## config.mk

```make
export PLATFORM = ihp-sg13g2
export DESIGN_NAME = instr_mem_loader
export DESIGN_NICKNAME = d
export VERILOG_FILES = /design/src/rtl/instr_mem_loader.sv
export SDC_FILE = /design/constraint.sdc
export NUM_CORES = 1
export LEC_CHECK = 0
export BUFFER_PORTS_ARGS = -buffer_cell sg13g2_buf_4
export CAP_MARGIN = 10
export CORE_MARGIN = 20
export CORE_UTILIZATION = 40
export DETAILED_ROUTE_END_ITERATION = 8
export PLACE_DENSITY_LB_ADDON = 0.3
export REMOVE_ABC_BUFFERS = 1
export SYNTH_ARGS = -nofsm -noshare
export SYNTH_HDL_FRONTEND = slang
export SYNTH_SLANG_ARGS = --single-unit
```

## constraint.sdc

```tcl
create_clock -name clk -period 3 [get_ports clk]
set_input_delay 0.6 -clock clk [delete_from_list [all_inputs] [get_ports clk]]
set_output_delay 0.6 -clock clk [all_outputs]
set_load 0.005 [all_outputs]
```

## src/rtl/instr_mem_loader.sv

```systemverilog
// Streams 32-bit program words into a byte-wide instruction memory, one byte per cycle, little-endian.
// All outputs are registered; a range guard stops any write from reaching past MEM_DEPTH.
module instr_mem_loader #(
  parameter int MEM_DEPTH = 1024
) (
  input  logic        clk,
  input  logic        rst_n,
  input  logic        load_start,
  input  logic [31:0] load_base,
  input  logic        load_abort,
  input  logic        in_valid,
  input  logic [31:0] in_data,
  input  logic        in_last,
  output logic        in_ready,
  output logic        mem_ena,
  output logic        mem_wea,
  output logic [31:0] mem_addra,
  output logic [7:0]  mem_dina,
  output logic        load_busy,
  output logic        load_done,
  output logic        load_err,
  output logic [15:0] word_count
);

  typedef enum logic [2:0] {
    IDLE  = 3'd0,
    ARMED = 3'd1,
    WRITE = 3'd2,
    DONE  = 3'd3,
    ERROR = 3'd4
  } state_t;

  function automatic logic [7:0] byte_sel(input logic [31:0] word, input logic [1:0] idx);
    case (idx)
      2'd0:    byte_sel = word[7:0];
      2'd1:    byte_sel = word[15:8];
      2'd2:    byte_sel = word[23:16];
      default: byte_sel = word[31:24];
    endcase
  endfunction

  state_t      state_r, state_s;
  logic [31:0] base_r, base_s;
  logic [31:0] data_r, data_s;
  logic        last_r, last_s;
  logic [1:0]  idx_r, idx_s;
  logic [15:0] count_r, count_s;
  logic        err_r, err_s;
  logic        in_ready_r, in_ready_s;
  logic        mem_we_r, mem_we_s;
  logic [31:0] mem_addra_r, mem_addra_s;
  logic [7:0]  mem_dina_r, mem_dina_s;
  logic        busy_r, busy_s;
  logic        done_r, done_s;
  logic        range_bad_s;

  // Last byte of the next word would land at or beyond MEM_DEPTH (34-bit sum so it cannot wrap)
  always_comb begin
    range_bad_s = (({2'b00, base_r} + {16'd0, count_r, 2'b00} + 34'd3) >= 34'(MEM_DEPTH));
  end

  // Next-state and next-output decode
  always_comb begin
    state_s = state_r;
    base_s  = base_r;
    data_s  = data_r;
    last_s  = last_r;
    idx_s   = idx_r;
    count_s = count_r;
    err_s   = err_r;
    if (load_abort) begin
      // Abort beats a simultaneous start, even from IDLE
      state_s = IDLE;
    end else begin
      case (state_r)
        IDLE, ERROR: begin
          if (load_start) begin
            state_s = ARMED;
            base_s  = load_base & 32'hFFFF_FFFC;
            count_s = 16'd0;
            err_s   = 1'b0;
          end else begin
            state_s = state_r;
          end
        end
        ARMED: begin
          if (in_valid && range_bad_s) begin
            state_s = ERROR;
            err_s   = 1'b1;
          end else if (in_valid) begin
            state_s = WRITE;
            data_s  = in_data;
            last_s  = in_last;
            idx_s   = 2'd0;
          end else begin
            state_s = ARMED;
          end
        end
        WRITE: begin
          if (idx_r == 2'd3) begin
            idx_s   = 2'd0;
            count_s = (count_r == 16'hFFFF) ? count_r : count_r + 16'd1;
            state_s = last_r ? DONE : ARMED;
          end else begin
            idx_s = idx_r + 2'd1;
          end
        end
        DONE:    state_s = IDLE;
        default: state_s = IDLE;
      endcase
    end

    in_ready_s = (state_s == ARMED);
    mem_we_s   = (state_s == WRITE);
    busy_s     = (state_s == ARMED) || (state_s == WRITE) || (state_s == ERROR);
    done_s     = (state_s == DONE);
    if (mem_we_s) begin
      mem_addra_s = base_s + {14'd0, count_s, 2'b00} + {30'd0, idx_s};
      mem_dina_s  = byte_sel(data_s, idx_s);
    end else begin
      mem_addra_s = 32'd0;
      mem_dina_s  = 8'd0;
    end
  end

  // State, session context and output registers
  always_ff @(posedge clk or negedge rst_n) begin
    if (!rst_n) begin
      state_r     <= IDLE;
      base_r      <= 32'd0;
      data_r      <= 32'd0;
      last_r      <= 1'b0;
      idx_r       <= 2'd0;
      count_r     <= 16'd0;
      err_r       <= 1'b0;
      in_ready_r  <= 1'b0;
      mem_we_r    <= 1'b0;
      mem_addra_r <= 32'd0;
      mem_dina_r  <= 8'd0;
      busy_r      <= 1'b0;
      done_r      <= 1'b0;
    end else begin
      state_r     <= state_s;
      base_r      <= base_s;
      data_r      <= data_s;
      last_r      <= last_s;
      idx_r       <= idx_s;
      count_r     <= count_s;
      err_r       <= err_s;
      in_ready_r  <= in_ready_s;
      mem_we_r    <= mem_we_s;
      mem_addra_r <= mem_addra_s;
      mem_dina_r  <= mem_dina_s;
      busy_r      <= busy_s;
      done_r      <= done_s;
    end
  end

  assign in_ready   = in_ready_r;
  assign mem_ena    = mem_we_r;
  assign mem_wea    = mem_we_r;
  assign mem_addra  = mem_addra_r;
  assign mem_dina   = mem_dina_r;
  assign load_busy  = busy_r;
  assign load_done  = done_r;
  assign load_err   = err_r;
  assign word_count = count_r;

endmodule

```

# ---- Yosys cells after proc, flatten, opt, wreduce, memory -nomap -nowiden
# Index checks and enable logic that the tools add are counted.
dict set report classes {
  n_bitwise 2
  reduce_logical 9
  eq_ne 13
  order_cmp 1
  n_mux 30
  addsub 6
}
# cell count
set ops {}
lappend ops {{$mux 32} 8}
lappend ops {{$mux 16} 4}
lappend ops {{$add 33x2->34 const B} 1}
lappend ops {{$ge 34x11->1 const B} 1}
lappend ops {{$add 32x18->33} 1}
lappend ops {{$add 32x18->32} 1}
lappend ops {{$add 32x2->32} 1}
lappend ops {{$pmux 16 s2} 1}
lappend ops {{$pmux 8 s3} 1}
lappend ops {{$add 16x1->16 const B} 1}
lappend ops {{$eq 16x16->1 const B} 1}
lappend ops {{$mux 2} 6}
lappend ops {{$mux 3} 4}
lappend ops {{$eq 3x2->1 const B} 3}
lappend ops {{$pmux 3 s3} 1}
lappend ops {{$mux 8} 1}
lappend ops {{$reduce_and 4->1} 2}
lappend ops {{$eq 3x1->1 const B} 2}
lappend ops {{$eq 3x3->1 const B} 2}
lappend ops {{$eq 2x2->1 const B} 2}
lappend ops {{$ne 2x2->1 const B} 2}
lappend ops {{$pmux 2 s2} 1}
lappend ops {{$logic_not 3->1} 1}
lappend ops {{$add 2x1->2 const B} 1}
lappend ops {{other kinds (9)} 12}
dict set report totals {
  register_bits 131
  input_bits 70
  wordCells 74
  out_inout_bits 62
}

# ---- Longest topological paths before layout
# Gate-level depths: netlist of run 1.
dict set report depth {
  word_depth 10
  mapped_depth 20
  ltp_nobuf 15
}

# ---- Worst setup path after synthesis of run 1
# No wires, ideal clock.
dict set report synth_timing {
  path_type {input-to-reg}
  from {in load_abort}
  to {reg mem_addra_r[23], in the netlist mem_addra[23]}
  path_slack_ps 223
  arrival_ps 2652
  setup_ps 125
  n_path_buf 6
  path_stages 19
  required_ps 2875
  cell_sequence {buf_2 -> or3_1 -> buf_1 -> nor4_1 -> nand3_1 -> buf_1 -> and3_1 -> buf_1 -> xnor2_1 -> nand3b_1 -> nor4_2 -> nand4_1 -> a22oi_1 -> o21ai_1 -> buf_2 -> buf_8 -> nor3_1 -> nor2_2 -> nor3_2}
}
dict set report synth_between {
  elab_chain_len 4
}
# element line
set synth_rtl {}
lappend synth_rtl {{from (decl)} 10} ;# input logic load_abort,
lappend synth_rtl {{$mux 32 or $mux 16 (tied branches)} 71} ;# if (load_abort) begin
lappend synth_rtl {{$add 32x18->32} 118} ;# mem_addra_s = base_s + {14'd0, count_s, 2'b00} + {30'd0, idx_s};
lappend synth_rtl {{$add 32x2->32} 118}
lappend synth_rtl {{$mux 32 *} 117} ;# if (mem_we_s) begin
lappend synth_rtl {{via mem_addra_s[23]} 51} ;# logic [31:0] mem_addra_r, mem_addra_s;
lappend synth_rtl {{to (signal assigned)} 152} ;# mem_addra_r <= mem_addra_s;
lappend synth_rtl {{to (decl)} 51}
# Mark *: on every way through the listed nets, which the timed path passes. The rest lies on a longest branch.
# A chain may end at the register's enable or synchronous reset.

# ---- Worst setup path after layout of run 1
dict set report layout_timing {
  from {reg count_r[11], in the netlist word_count[11]}
  to {reg mem_addra_r[21], in the netlist mem_addra[21]}
}
dict set report layout_between {
  elab_chain_len 9
}
# element line
set layout_rtl {}
lappend layout_rtl {{from (decl)} 47} ;# logic [15:0] count_r, count_s;
lappend layout_rtl {{from (signal assigned)} 148} ;# count_r <= count_s;
lappend layout_rtl {{$add 32x18->33} 59} ;# range_bad_s = (({2'b00, base_r} + {16'd0, count_r, 2'b00} + 34'd3) >= 34'(MEM_DEPTH));
lappend layout_rtl {{$add 33x2->34} 59}
lappend layout_rtl {{$ge 34x11->1} 59}
lappend layout_rtl {{$logic_and 1x1->1} 87} ;# if (in_valid && range_bad_s) begin
lappend layout_rtl {{$mux 2 or $mux 3 (tied branches)} 87}
lappend layout_rtl {{$pmux 2 s2 or $pmux 3 s3 (tied branches)} 75} ;# case (state_r)
lappend layout_rtl {{$mux 2 or $mux 3 (tied branches)} 71}
lappend layout_rtl {{$add 32x2->32 or $eq 3x2->1 (tied branches)} {118, 114}}
lappend layout_rtl {{$mux 32 *} 117}
lappend layout_rtl {{via mem_addra_s[21]} 51}
# Marked as above.

==> out/metrics.cfg, run 1 <==
[layout]
drive_gt1_frac=0.1959
antenna_cells=0
nets=1238
n_fill_cell=1973
multi_input_area_um2=7181
postLayoutCellArea_um2=18600
synthToLayoutAreaGrowth_pct=27.61
seqCellArea_um2=6423

[clock_network]
clk_latency_ns=0.37
clock-sinks=131
cts.path.max_buffers=3
path_clk_slew_ns=0.02
root_buffer=buf_8
numCtsBuffers=49
cts_tree=done
htree_levels=5
hold_buffers=0

[worst_setup_path]
timing.rr.start=word_count[11]
endpoint=mem_addra[21]
cp_data_required_time_ns=3.24
cp_max_fo=8
r2r-end=mem_addra[21]
slowest_delay_ns=0.27
crit_chain=buf_4, a22oi_1, o21ai_1, nor2_1, mux2_1, nor4_1, nand4_1, nor4_2, buf_2, nand4_1, nand4_1, buf_4, a22oi_1, o21ai_1, buf_1, buf_1, nor3_1, buf_1, nor3_2
crit_path_start_kind=register
reg2reg_depth=19
r2r_slack_ns=0.19
cp-end-kind=register
crit_type=reg -> reg
worstSetupStartpoint=word_count[11]
worstPathArrival_ns=3.05
worst_path_max_delay_cell=dfrbpq_1

[sta]
tightest_slew_ns=0.2945
finalSetupTns_ns=0
period_minus_slack_ns=2.812
drv_fanout=1
slew_headroom=0.8826
slew_viol_final=0
setup_slack_ns=0.1882
fmax_ghz=0.3557
clock_skew_ns=0.007382
min_period_over_period=0.9373
setup-violations-final=0
hold_viol_final=0

[pwr]
comb_power_share=0.101
p_per_area_nw_per_um2=284.9
p_switching_uw=1013
p_sw_frac=0.1912
vdd_drop_max_mv=7.385
internal_power_uw=4285
p_seq_frac=0.476
p_leak_uw=1.177
clkPwrFrac=0.423

[run_status]
status=finished with violations
violations=max-fanout violations

[synthesis]
synth.top_cells.by_area=dfrbpq_1, mux2_1, o21ai_1
yosys.area.top_type_share=0.4404
synth_compound_area_frac=0.1219
synthSimpleGateAreaFrac=0.2307
synth_comb_area_leader=simple AND/OR/NAND/NOR gates
synth_top_flop_cell=dfrbpq_1
synthesis.area_um2=14570
synth-seq-cells=131
synthMuxAreaShare=0.09313
synth_top_area_cell=dfrbpq_1
syn_area_per_cell_um2=16.43
synth_cell_types=37
synth_cells=887
synthXorXnorAreaFrac=0.04681
yosysSeqAreaShare=0.4404
ys_warn_count=1

[die]
die_y_um=230.9
core_area_um2=35300
nWellTaps=0
die_area_um2=53300
rows=49
io_pins=132
die_w_um=230.9
start_util=0.4129

[flow_run]
cap_violations=0

[route]
wl_mm=32.59
postRouteAntennaNets=0
drtIter0Drc=408
drc=0
dr_total_vias=7246
dr.pass1.iters=4
route.detailed.wl_per_inst_um=27.88
vias_per_cell=6.198

[global_route]
grt_usage=0.08097
grt_antenna_before_repair=0
use_metal4=0
grt_pass1_wl_mm=49.98
use_metal3=0.1393
grt_pass1_vias=7440
gr-total-overflow=0
busiest_layer=Metal2
metal2_usage=0.1895
grt_max_degree=17

[placed_design]
pre_cts_slack_ns=-0.02778
dpl.hpwl_mm=25.91
gp_congestion=0.5447
post_dp_cell_area_um2=16950
portBuffers=129

[worst_hold_path]
hold_path.class=reg -> reg

==> registers in the layout, indices dropped and copies added, names as in the netlist <==
register	cells
idx_r	2
in_ready	1
mem_dina	8
last_r	1
base_r	32
mem_ena	1
load_err	1
state_r	3
load_done	1
data_r	32
load_busy	1
mem_addra	32
word_count	16
==> cell usage in the layout, fill, tap and decap left out, types with 8 or more instances in the layout <==
master	count
mux4_1	8
o21ai_1	57
and3_1	12
dfrbpq_1	128
buf_2	10
a21oi_1	51
nand2_1	55
buf_8	34
a221oi_1	17
nor3_2	9
nand3b_1	9
nor2_1	66
or2_1	13
and2_1	35
xnor2_1	35
a22oi_1	16
xor2_1	12
buf_16	16
buf_4	136
mux2_1	58
inv_1	48
nand4_1	16
a21o_1	25
or3_1	12
buf_1	156
nor3_1	43
nor4_1	17
nand3_1	31
==> cells by family after synthesis <==
logic type / count (synthesis)
buf+inv: 119
compound gates: 170
xor+xnor: 47
mux: 66
simple gates: 354
flops: 131
==> worst max-delay path, delay by kind of cell (launching register included) <==
family | cells | cell delay [ns]
buffers and inverters | 6 | 0.74
multiplexers | 1 | 0.12
AND/OR/NAND/NOR | 8 | 1.04
AO/OA/AOI/OAI | 4 | 0.51
flip-flops | 1 | 0.27
==> through the flow <==
stage / hold slack (ns) / utilization / total power (µW) / cells
6_report: 0.3170 / 0.5269 / 5299 / 1169
3_3_place_gp: 0.3118 / 0.4802 / 3058 / 1103
2_1_floorplan: 0.3006 / - / 2845 / 814
4_1_cts: 0.3205 / 0.5233 / 5311 / 1155
5_1_grt: 0.3281 / 0.5269 / 5476 / 1169
3_5_place_dp: 0.3132 / 0.4802 / 3065 / 1103
==> how the worst min path moves through the flow <==
stage / cells past startpoint / start / to / slack (ns)
6_report: 1 / data_r[26] / data_r[26] / 0.32
5_1_grt: 1 / data_r[15] / data_r[15] / 0.33
4_1_cts: 1 / data_r[22] / data_r[22] / 0.32
3_5_place_dp: 1 / data_r[0] / data_r[0] / 0.31
3_3_place_gp: 1 / data_r[3] / data_r[3] / 0.31
2_1_floorplan: 1 / data_r[10] / data_r[10] / 0.30
==> cells in the mapped netlist (12+ instances only) <==
master    number
a21o_1        25
a21oi_1       51
a221oi_1      17
a22oi_1       16
and2_1        35
and3_1        12
buf_1         31
buf_2         30
dfrbpq_1     131
inv_1         45
mux2_1        58
nand2_1       55
nand3_1       31
nand4_1       16
nor2_1        67
nor3_1        43
nor4_1        17
o21ai_1       57
or2_1         13
or3_1         12
xnor2_1       35
xor2_1        12
==> what timing repair did <==
action                                 in CTS  in global routing
setup buffers                               0                 14
setup endpoints to repair                   0                 15
resized for setup                           0                  4
endpoints found under the hold margin       0                  0
==> power groups by stage <==
stage / clock, µW / combinational [µW] / sequential [µW]
finish: 2240 / 533 / 2520
global route: 2350 / 591 / 2530
CTS: 2260 / 528 / 2520
detailed placement: 0 / 524 / 2540
global placement: 0 / 518 / 2540
floorplan: 0 / 319 / 2530
==> routing by layer <==
metal,wire (µm),vias up
Metal1,-,3789
Metal2,16270,3291
Metal3,15290,166
Metal4,1032,0
Metal5,0,-
==> area by class of cell <==
cell class | count | share of cell area
Sequential cell | 131 | 0.3454
Clock buffer | 49 | 0.08088
Multi-Input combinational cell | 637 | 0.3861
Timing Repair Buffer | 303 | 0.1732
Inverter | 46 | 0.01356
Clock inverter | 3 | 0.0008780
(Power assumes the default switching activity.)
==> inputs of run 2 (changes only) <==
CTS_BUF_LIST = sg13g2_buf_4   (was not set)
CTS_CLUSTER_SIZE = 4   (was not set)
==> run 2 against run 1 <==
Largest power group unchanged. Die area unchanged. Register-to-register slack got worse by 0.04 ns. Clock power shrank 52%. Final cell count down 0.26%. Total power decreased by 22%. The flow still finishes with violations (max-fanout violations). Global-route usage is 0.052 points lower. Combinational power hardly changed. Sequential power barely moved. Sequential share of layout area increased by 1.6 points. Critical path type unchanged. Clock skew is 0.0075 ns higher. Flip-flop and latch count unchanged.
==> out/metrics.cfg, run 2 (same netlist as run 1, synthesis figures left out) <==
[sta]
period_minus_slack_ns=2.847  ; +0.03560 ns
setup_slack_ns=0.1526  ; -0.03560 ns
setup-violations-final=0  ; unchanged
min_period_over_period=0.9491  ; +0.01187
tightest_slew_ns=0.2939  ; -0.0005591 ns
slew_headroom=0.8828  ; about the same
drv_fanout=1  ; unchanged
slew_viol_final=0  ; unchanged
clock_skew_ns=0.01484  ; +0.007456 ns
holdWs_ns=0.3209  ; +0.003948 ns
fmax_ghz=0.3512  ; -1.3%
hold_viol_final=0  ; unchanged

[run_status]
violations=max-fanout violations
status=finished with violations

[clock_network]
numCtsBuffers=49  ; unchanged
cts.path.max_buffers=3  ; unchanged
clk_latency_ns=0.40  ; +0.03 ns
cts_tree=done
path_clk_slew_ns=0.04  ; +0.02 ns
root_buffer=buf_4
hold_buffers=0  ; unchanged
htree_levels=5  ; unchanged
clock-sinks=131  ; unchanged

[layout]
antenna_cells=0  ; unchanged
final_common_cell=buf_4
drive_gt1_frac=0.1955  ; -0.0003536
synthToLayoutAreaGrowth_pct=21.97
mostFrequentLayoutCells=buf_4, buf_1, dfrbpq_1
nets=1235  ; -0.24%
n_fill_cell=2042  ; +3.5%

[worst_setup_path]
crit_path_start_kind=register
crit_type=reg -> reg
cpLargestDelayFamily=simple AND/OR/NAND/NOR gates
worstPathArrival_ns=3.11  ; +0.06 ns
cp-end-kind=register
worst_path_max_delay_cell=dfrbpq_1
slowest_delay_ns=0.27  ; about the same
crit_buf_inv=6  ; unchanged
cp_max_fo=8  ; unchanged
cp_data_required_time_ns=3.26  ; +0.02 ns
crit_chain=buf_4, a22oi_1, o21ai_1, nor2_1, mux2_1, nor4_1, nand4_1, nor4_2, buf_2, nand4_1, nand4_1, buf_4, a22oi_1, o21ai_1, buf_1, buf_1, nor3_1, buf_1, nor3_2

[route]
vias_per_cell=6.231  ; +0.52%
dr.pass1.iters=4  ; unchanged
drc=0  ; unchanged
dr_total_vias=7265  ; +0.26%
route.detailed.wl_per_inst_um=27.87  ; about the same
wl_mm=32.50  ; -0.27%
postRouteAntennaNets=0  ; unchanged
drtIter0Drc=326  ; -20%

[global_route]
grt_pass1_vias=7446  ; +0.081%
gr-total-overflow=0  ; unchanged
grt_max_degree=17  ; unchanged
grt_pass1_wl_mm=49.66  ; -0.63%
grt_antenna_before_repair=0  ; unchanged
grt_usage=0.08045  ; -0.0005184

[die]
nWellTaps=0  ; unchanged
start_util=0.4129  ; unchanged
io_pins=132  ; unchanged
die_y_um=230.9  ; unchanged
die_area_um2=53300  ; unchanged
die_w_um=230.9  ; unchanged
core_area_um2=35300  ; unchanged
rows=49  ; unchanged

[placed_design]
pre_cts_slack_ns=-0.02778  ; unchanged
portBuffers=129  ; unchanged
dpl.hpwl_mm=25.91  ; unchanged
gp_congestion=0.5447  ; unchanged

[worst_hold_path]
hold_path.class=reg -> reg

[flow_run]
cap_violations=0  ; unchanged

[pwr]
p_leak_uw=1.197  ; +1.7%
vdd_drop_max_mv=3.828  ; -48%
p_per_area_nw_per_um2=232.2  ; -18%

run 2: cell count changes in the layout (fill, tap and decap cells not counted):
cell    delta
buf_4     +48
buf_8     -33
buf_16    -16
buf_1      -2
run 2: where the power goes:
part / switching (µW) / internal [µW]
Clock: 481 / 598
Sequential: 62.1 / 2450
Combinational: 290 / 242
run 2: worst reg2reg max path, delay by kind of cell (launching register included):
family	cells	stage delay (ns)
buffers and inverters	6	0.72
multiplexers	1	0.12
AO/OA/AOI/OAI	4	0.52
flip-flops	1	0.27
AND/OR/NAND/NOR	8	1.09
run 2: final timing paths:
kind                                startpoint       endpoint  slack [ns]  cells after the start
worst max-delay path            word_count[11]  mem_addra[21]        0.15                     19
worst min-delay path                 data_r[4]      data_r[4]        0.32                      1
worst max register to register  word_count[11]  mem_addra[21]        0.15                     19
worst min register to register       data_r[4]      data_r[4]        0.32                      1
max in group asynchronous                rst_n  mem_addra[31]        1.80                      4
min in group asynchronous                rst_n      data_r[2]        0.40                      1
run 2: what timing repair did:
| item | in CTS | in global routing |
|---|---|---|
| resized for setup | 0 | 4 |
| setup endpoints to repair | 0 | 15 |
| setup buffers | 0 | 11 |
| hold endpoints to repair | 0 | 0 |
run 2: per-layer routing:
| layer | share of wire | track usage | routed length (µm) |
|---|---|---|---|
| Metal4 | 0.025 | 0 | 812 |
| Metal3 | 0.47 | 0.1378 | 15270 |
| Metal2 | 0.50 | 0.1891 | 16410 |
| Metal5 | 0.00012 | 0 | 4 |
run 2: layout make-up:
cell class                      count  area (µm²)  area share
Multi-Input combinational cell    637        7181      0.4040
Clock inverter                      3       16.33   0.0009186
Timing Repair Buffer              300        3192      0.1795
Inverter                           46       252.2     0.01419
Clock buffer                       49       711.2     0.04001
Sequential cell                   131        6423      0.3613
run 2: per-stage QoR:
step,std cells,setup TNS (ns),utilization,area [µm²],power (µW)
floorplan,814,-26.96,-,13850,2845
global placement,1103,-0.02149,0.4802,16950,3058
detailed placement,1103,-0.1084,0.4802,16950,3065
CTS,1155,0,0.5008,17680,4131
global route,1166,-0.1988,0.5036,17780,4288
finish,1166,0,0.5036,17780,4128
==> inputs of run 3 (changes only) <==
CTS_BUF_LIST = sg13g2_buf_8   (was sg13g2_buf_4)
==> run 3 against run 2 <==
The flow still finishes with violations (max-fanout violations). Critical path depth unchanged. Global-route usage barely moved. Hold slack got worse by 0.0039 ns. Design area grew 2.7%. Clock skew shrank 0.0074 ns. Flip-flop and latch count is the same. Sequential power about the same. Largest cell class unchanged. Final cell count up 0.26%. Critical endpoint unchanged. Largest power group unchanged. Register-to-register slack better by 0.02 ns.
==> out/metrics.cfg, run 3 (same netlist as run 1, synthesis figures left out) <==
[global_route]
grt_pass1_wl_mm=49.80  ; +0.28%
grt_usage=0.08056  ; +0.0001072
gr-total-overflow=0  ; unchanged
grt_antenna_before_repair=0  ; unchanged
grt_pass1_vias=7438  ; -0.11%
grt_max_degree=17  ; unchanged

[worst_setup_path]
crit_buf_inv=6  ; unchanged
cpLargestDelayFamily=simple AND/OR/NAND/NOR gates
cp-end-kind=register
crit_chain=buf_4, a22oi_1, o21ai_1, nor2_1, mux2_1, nor4_1, nand4_1, nor4_2, buf_2, nand4_1, nand4_1, buf_4, a22oi_1, o21ai_1, buf_1, buf_1, nor3_1, buf_1, nor3_2
slowest_delay_ns=0.27  ; about the same
cp_data_required_time_ns=3.17  ; -0.09 ns
cp_max_fo=8  ; unchanged
crit_path_start_kind=register
crit_type=reg -> reg
worstPathArrival_ns=3.00  ; -0.11 ns
worst_path_max_delay_cell=dfrbpq_1

[route]
drtIter0Drc=367  ; +13%
route.detailed.wl_per_inst_um=27.81  ; -0.22%
dr.pass1.iters=4  ; unchanged
dr_total_vias=7302  ; +0.51%
wl_mm=32.51  ; about the same
postRouteAntennaNets=0  ; unchanged
drc=0  ; unchanged
vias_per_cell=6.246  ; +0.25%

[run_status]
violations=max-fanout violations
status=finished with violations

[pwr]
p_leak_uw=1.186  ; -0.87%
vdd_drop_max_mv=5.736  ; +50%
power_uw=4847  ; +17%
p_seq_frac=0.521  ; -0.089
comb_power_share=0.110  ; -0.019
p_per_area_nw_per_um2=265.5  ; +14%
p_sw_frac=0.1953  ; -0.006477
clkPwrFrac=0.370  ; +0.108
p_switching_uw=946.8  ; +14%
internal_power_uw=3899  ; +18%

[worst_hold_path]
hold_path.class=reg -> reg

[layout]
antenna_cells=0  ; unchanged
n_fill_cell=2003  ; -1.9%
nets=1238  ; +0.24%
final_common_cell=buf_1
synthToLayoutAreaGrowth_pct=25.27
multi_input_area_um2=7181  ; unchanged
mostFrequentLayoutCells=buf_1, buf_4, dfrbpq_1
seqCellArea_um2=6423  ; unchanged
drive_gt1_frac=0.1967  ; +0.001209
postLayoutCellArea_um2=18260  ; +2.7%

[sta]
period_minus_slack_ns=2.825  ; -0.02223 ns
clock_skew_ns=0.007466  ; -0.007371 ns
min_period_over_period=0.9417  ; -0.007412
fmax_ghz=0.3540  ; +0.79%
hold_viol_final=0  ; unchanged
finalSetupTns_ns=0  ; unchanged
setup-violations-final=0  ; unchanged
tightest_slew_ns=0.2891  ; -0.004807 ns
slew_viol_final=0  ; unchanged
drv_fanout=1  ; unchanged
slew_headroom=0.8847  ; +0.001917

[clock_network]
cts.path.max_buffers=3  ; unchanged
root_buffer=buf_8
htree_levels=5  ; unchanged
clock-sinks=131  ; unchanged
numCtsBuffers=49  ; unchanged
cts_tree=done
hold_buffers=0  ; unchanged
clk_latency_ns=0.30  ; -0.10 ns
path_clk_slew_ns=0.03  ; about the same

[flow_run]
cap_violations=0  ; unchanged

[die]
io_pins=132  ; unchanged
rows=49  ; unchanged
nWellTaps=0  ; unchanged
core_area_um2=35300  ; unchanged
die_w_um=230.9  ; unchanged
die_y_um=230.9  ; unchanged
start_util=0.4129  ; unchanged
die_area_um2=53300  ; unchanged

[placed_design]
portBuffers=129  ; unchanged
post_dp_cell_area_um2=16950  ; unchanged
gp_congestion=0.5447  ; unchanged
dpl.hpwl_mm=25.91  ; unchanged

==> run 3: cell types whose count changed in the layout (fill, tap and decap cells not counted), sizes merged <==
cell and change:
buf +3
==> run 3: power by group through the flow <==
| stage | logic [µW] | clock network, µW | registers, µW |
|---|---|---|---|
| 2_1_floorplan | 319 | 0 | 2530 |
| 3_3_place_gp | 518 | 0 | 2540 |
| 3_5_place_dp | 524 | 0 | 2540 |
| 4_1_cts | 528 | 1800 | 2520 |
| 5_1_grt | 591 | 1890 | 2530 |
| 6_report | 531 | 1790 | 2520 |
==> run 3: metrics by stage <==
stage | setup slack, ns | hold WS (ns) | util | cells
after detailed placement | -0.02778 | 0.3132 | 0.4802 | 1103
after global placement | -0.009256 | 0.3118 | 0.4802 | 1103
after CTS | 0.1445 | 0.3205 | 0.5134 | 1155
final | 0.1749 | 0.3170 | 0.5172 | 1169
after floorplan | -0.8013 | 0.3006 | - | 814
after global routing | -0.04140 | 0.3281 | 0.5172 | 1169
==> run 3: cell type report <==
cell class / count / area share
Inverter: 46 / 0.01381
Clock inverter: 3 / 0.0008945
Clock buffer: 49 / 0.06331
Multi-Input combinational cell: 637 / 0.3934
Sequential cell: 131 / 0.3518
Timing Repair Buffer: 303 / 0.1768
==> run 3: path summary, 6_finish.rpt <==
check                          startpoint       endpoint  slack, ns  depth (start not counted)
max                        word_count[11]  mem_addra[21]       0.17                         19
min                            data_r[26]     data_r[26]       0.32                          1
max reg2reg                word_count[11]  mem_addra[21]       0.17                         19
max in group asynchronous           rst_n  mem_addra[31]       1.72                          4
min in group asynchronous           rst_n      data_r[2]       0.49                          1
min reg2reg                    data_r[26]     data_r[26]       0.32                          1
==> run 3: worst reg2reg max path: stages, from the launching register on <==
cell and delay (ns):
dfrbpq_1 0.27, buf_4 0.17, a22oi_1 0.08, o21ai_1 0.20, nor2_1 0.07, mux2_1 0.13
nor4_1 0.17, nand4_1 0.20, nor4_2 0.17, buf_2 0.14, nand4_1 0.17, nand4_1 0.10
buf_4 0.12, a22oi_1 0.10, o21ai_1 0.16, buf_1 0.10, buf_1 0.12, nor3_1 0.09
buf_1 0.08, nor3_2 0.08
==> run 3: what timing repair did <==
| item | in CTS | in global routing |
|---|---|---|
| setup buffers | 0 | 14 |
| gates resized for setup | 0 | 4 |
| endpoints found under the setup margin | 0 | 16 |
==> run 3: routing by layer <==
metal / GRT usage / share of wire / wire length [µm]
Metal2: 0.1887 / 0.49 / 15990
Metal3: 0.1385 / 0.47 / 15330
Metal4: 0 / 0.036 / 1186
Metal5: 0 / 0 / 0
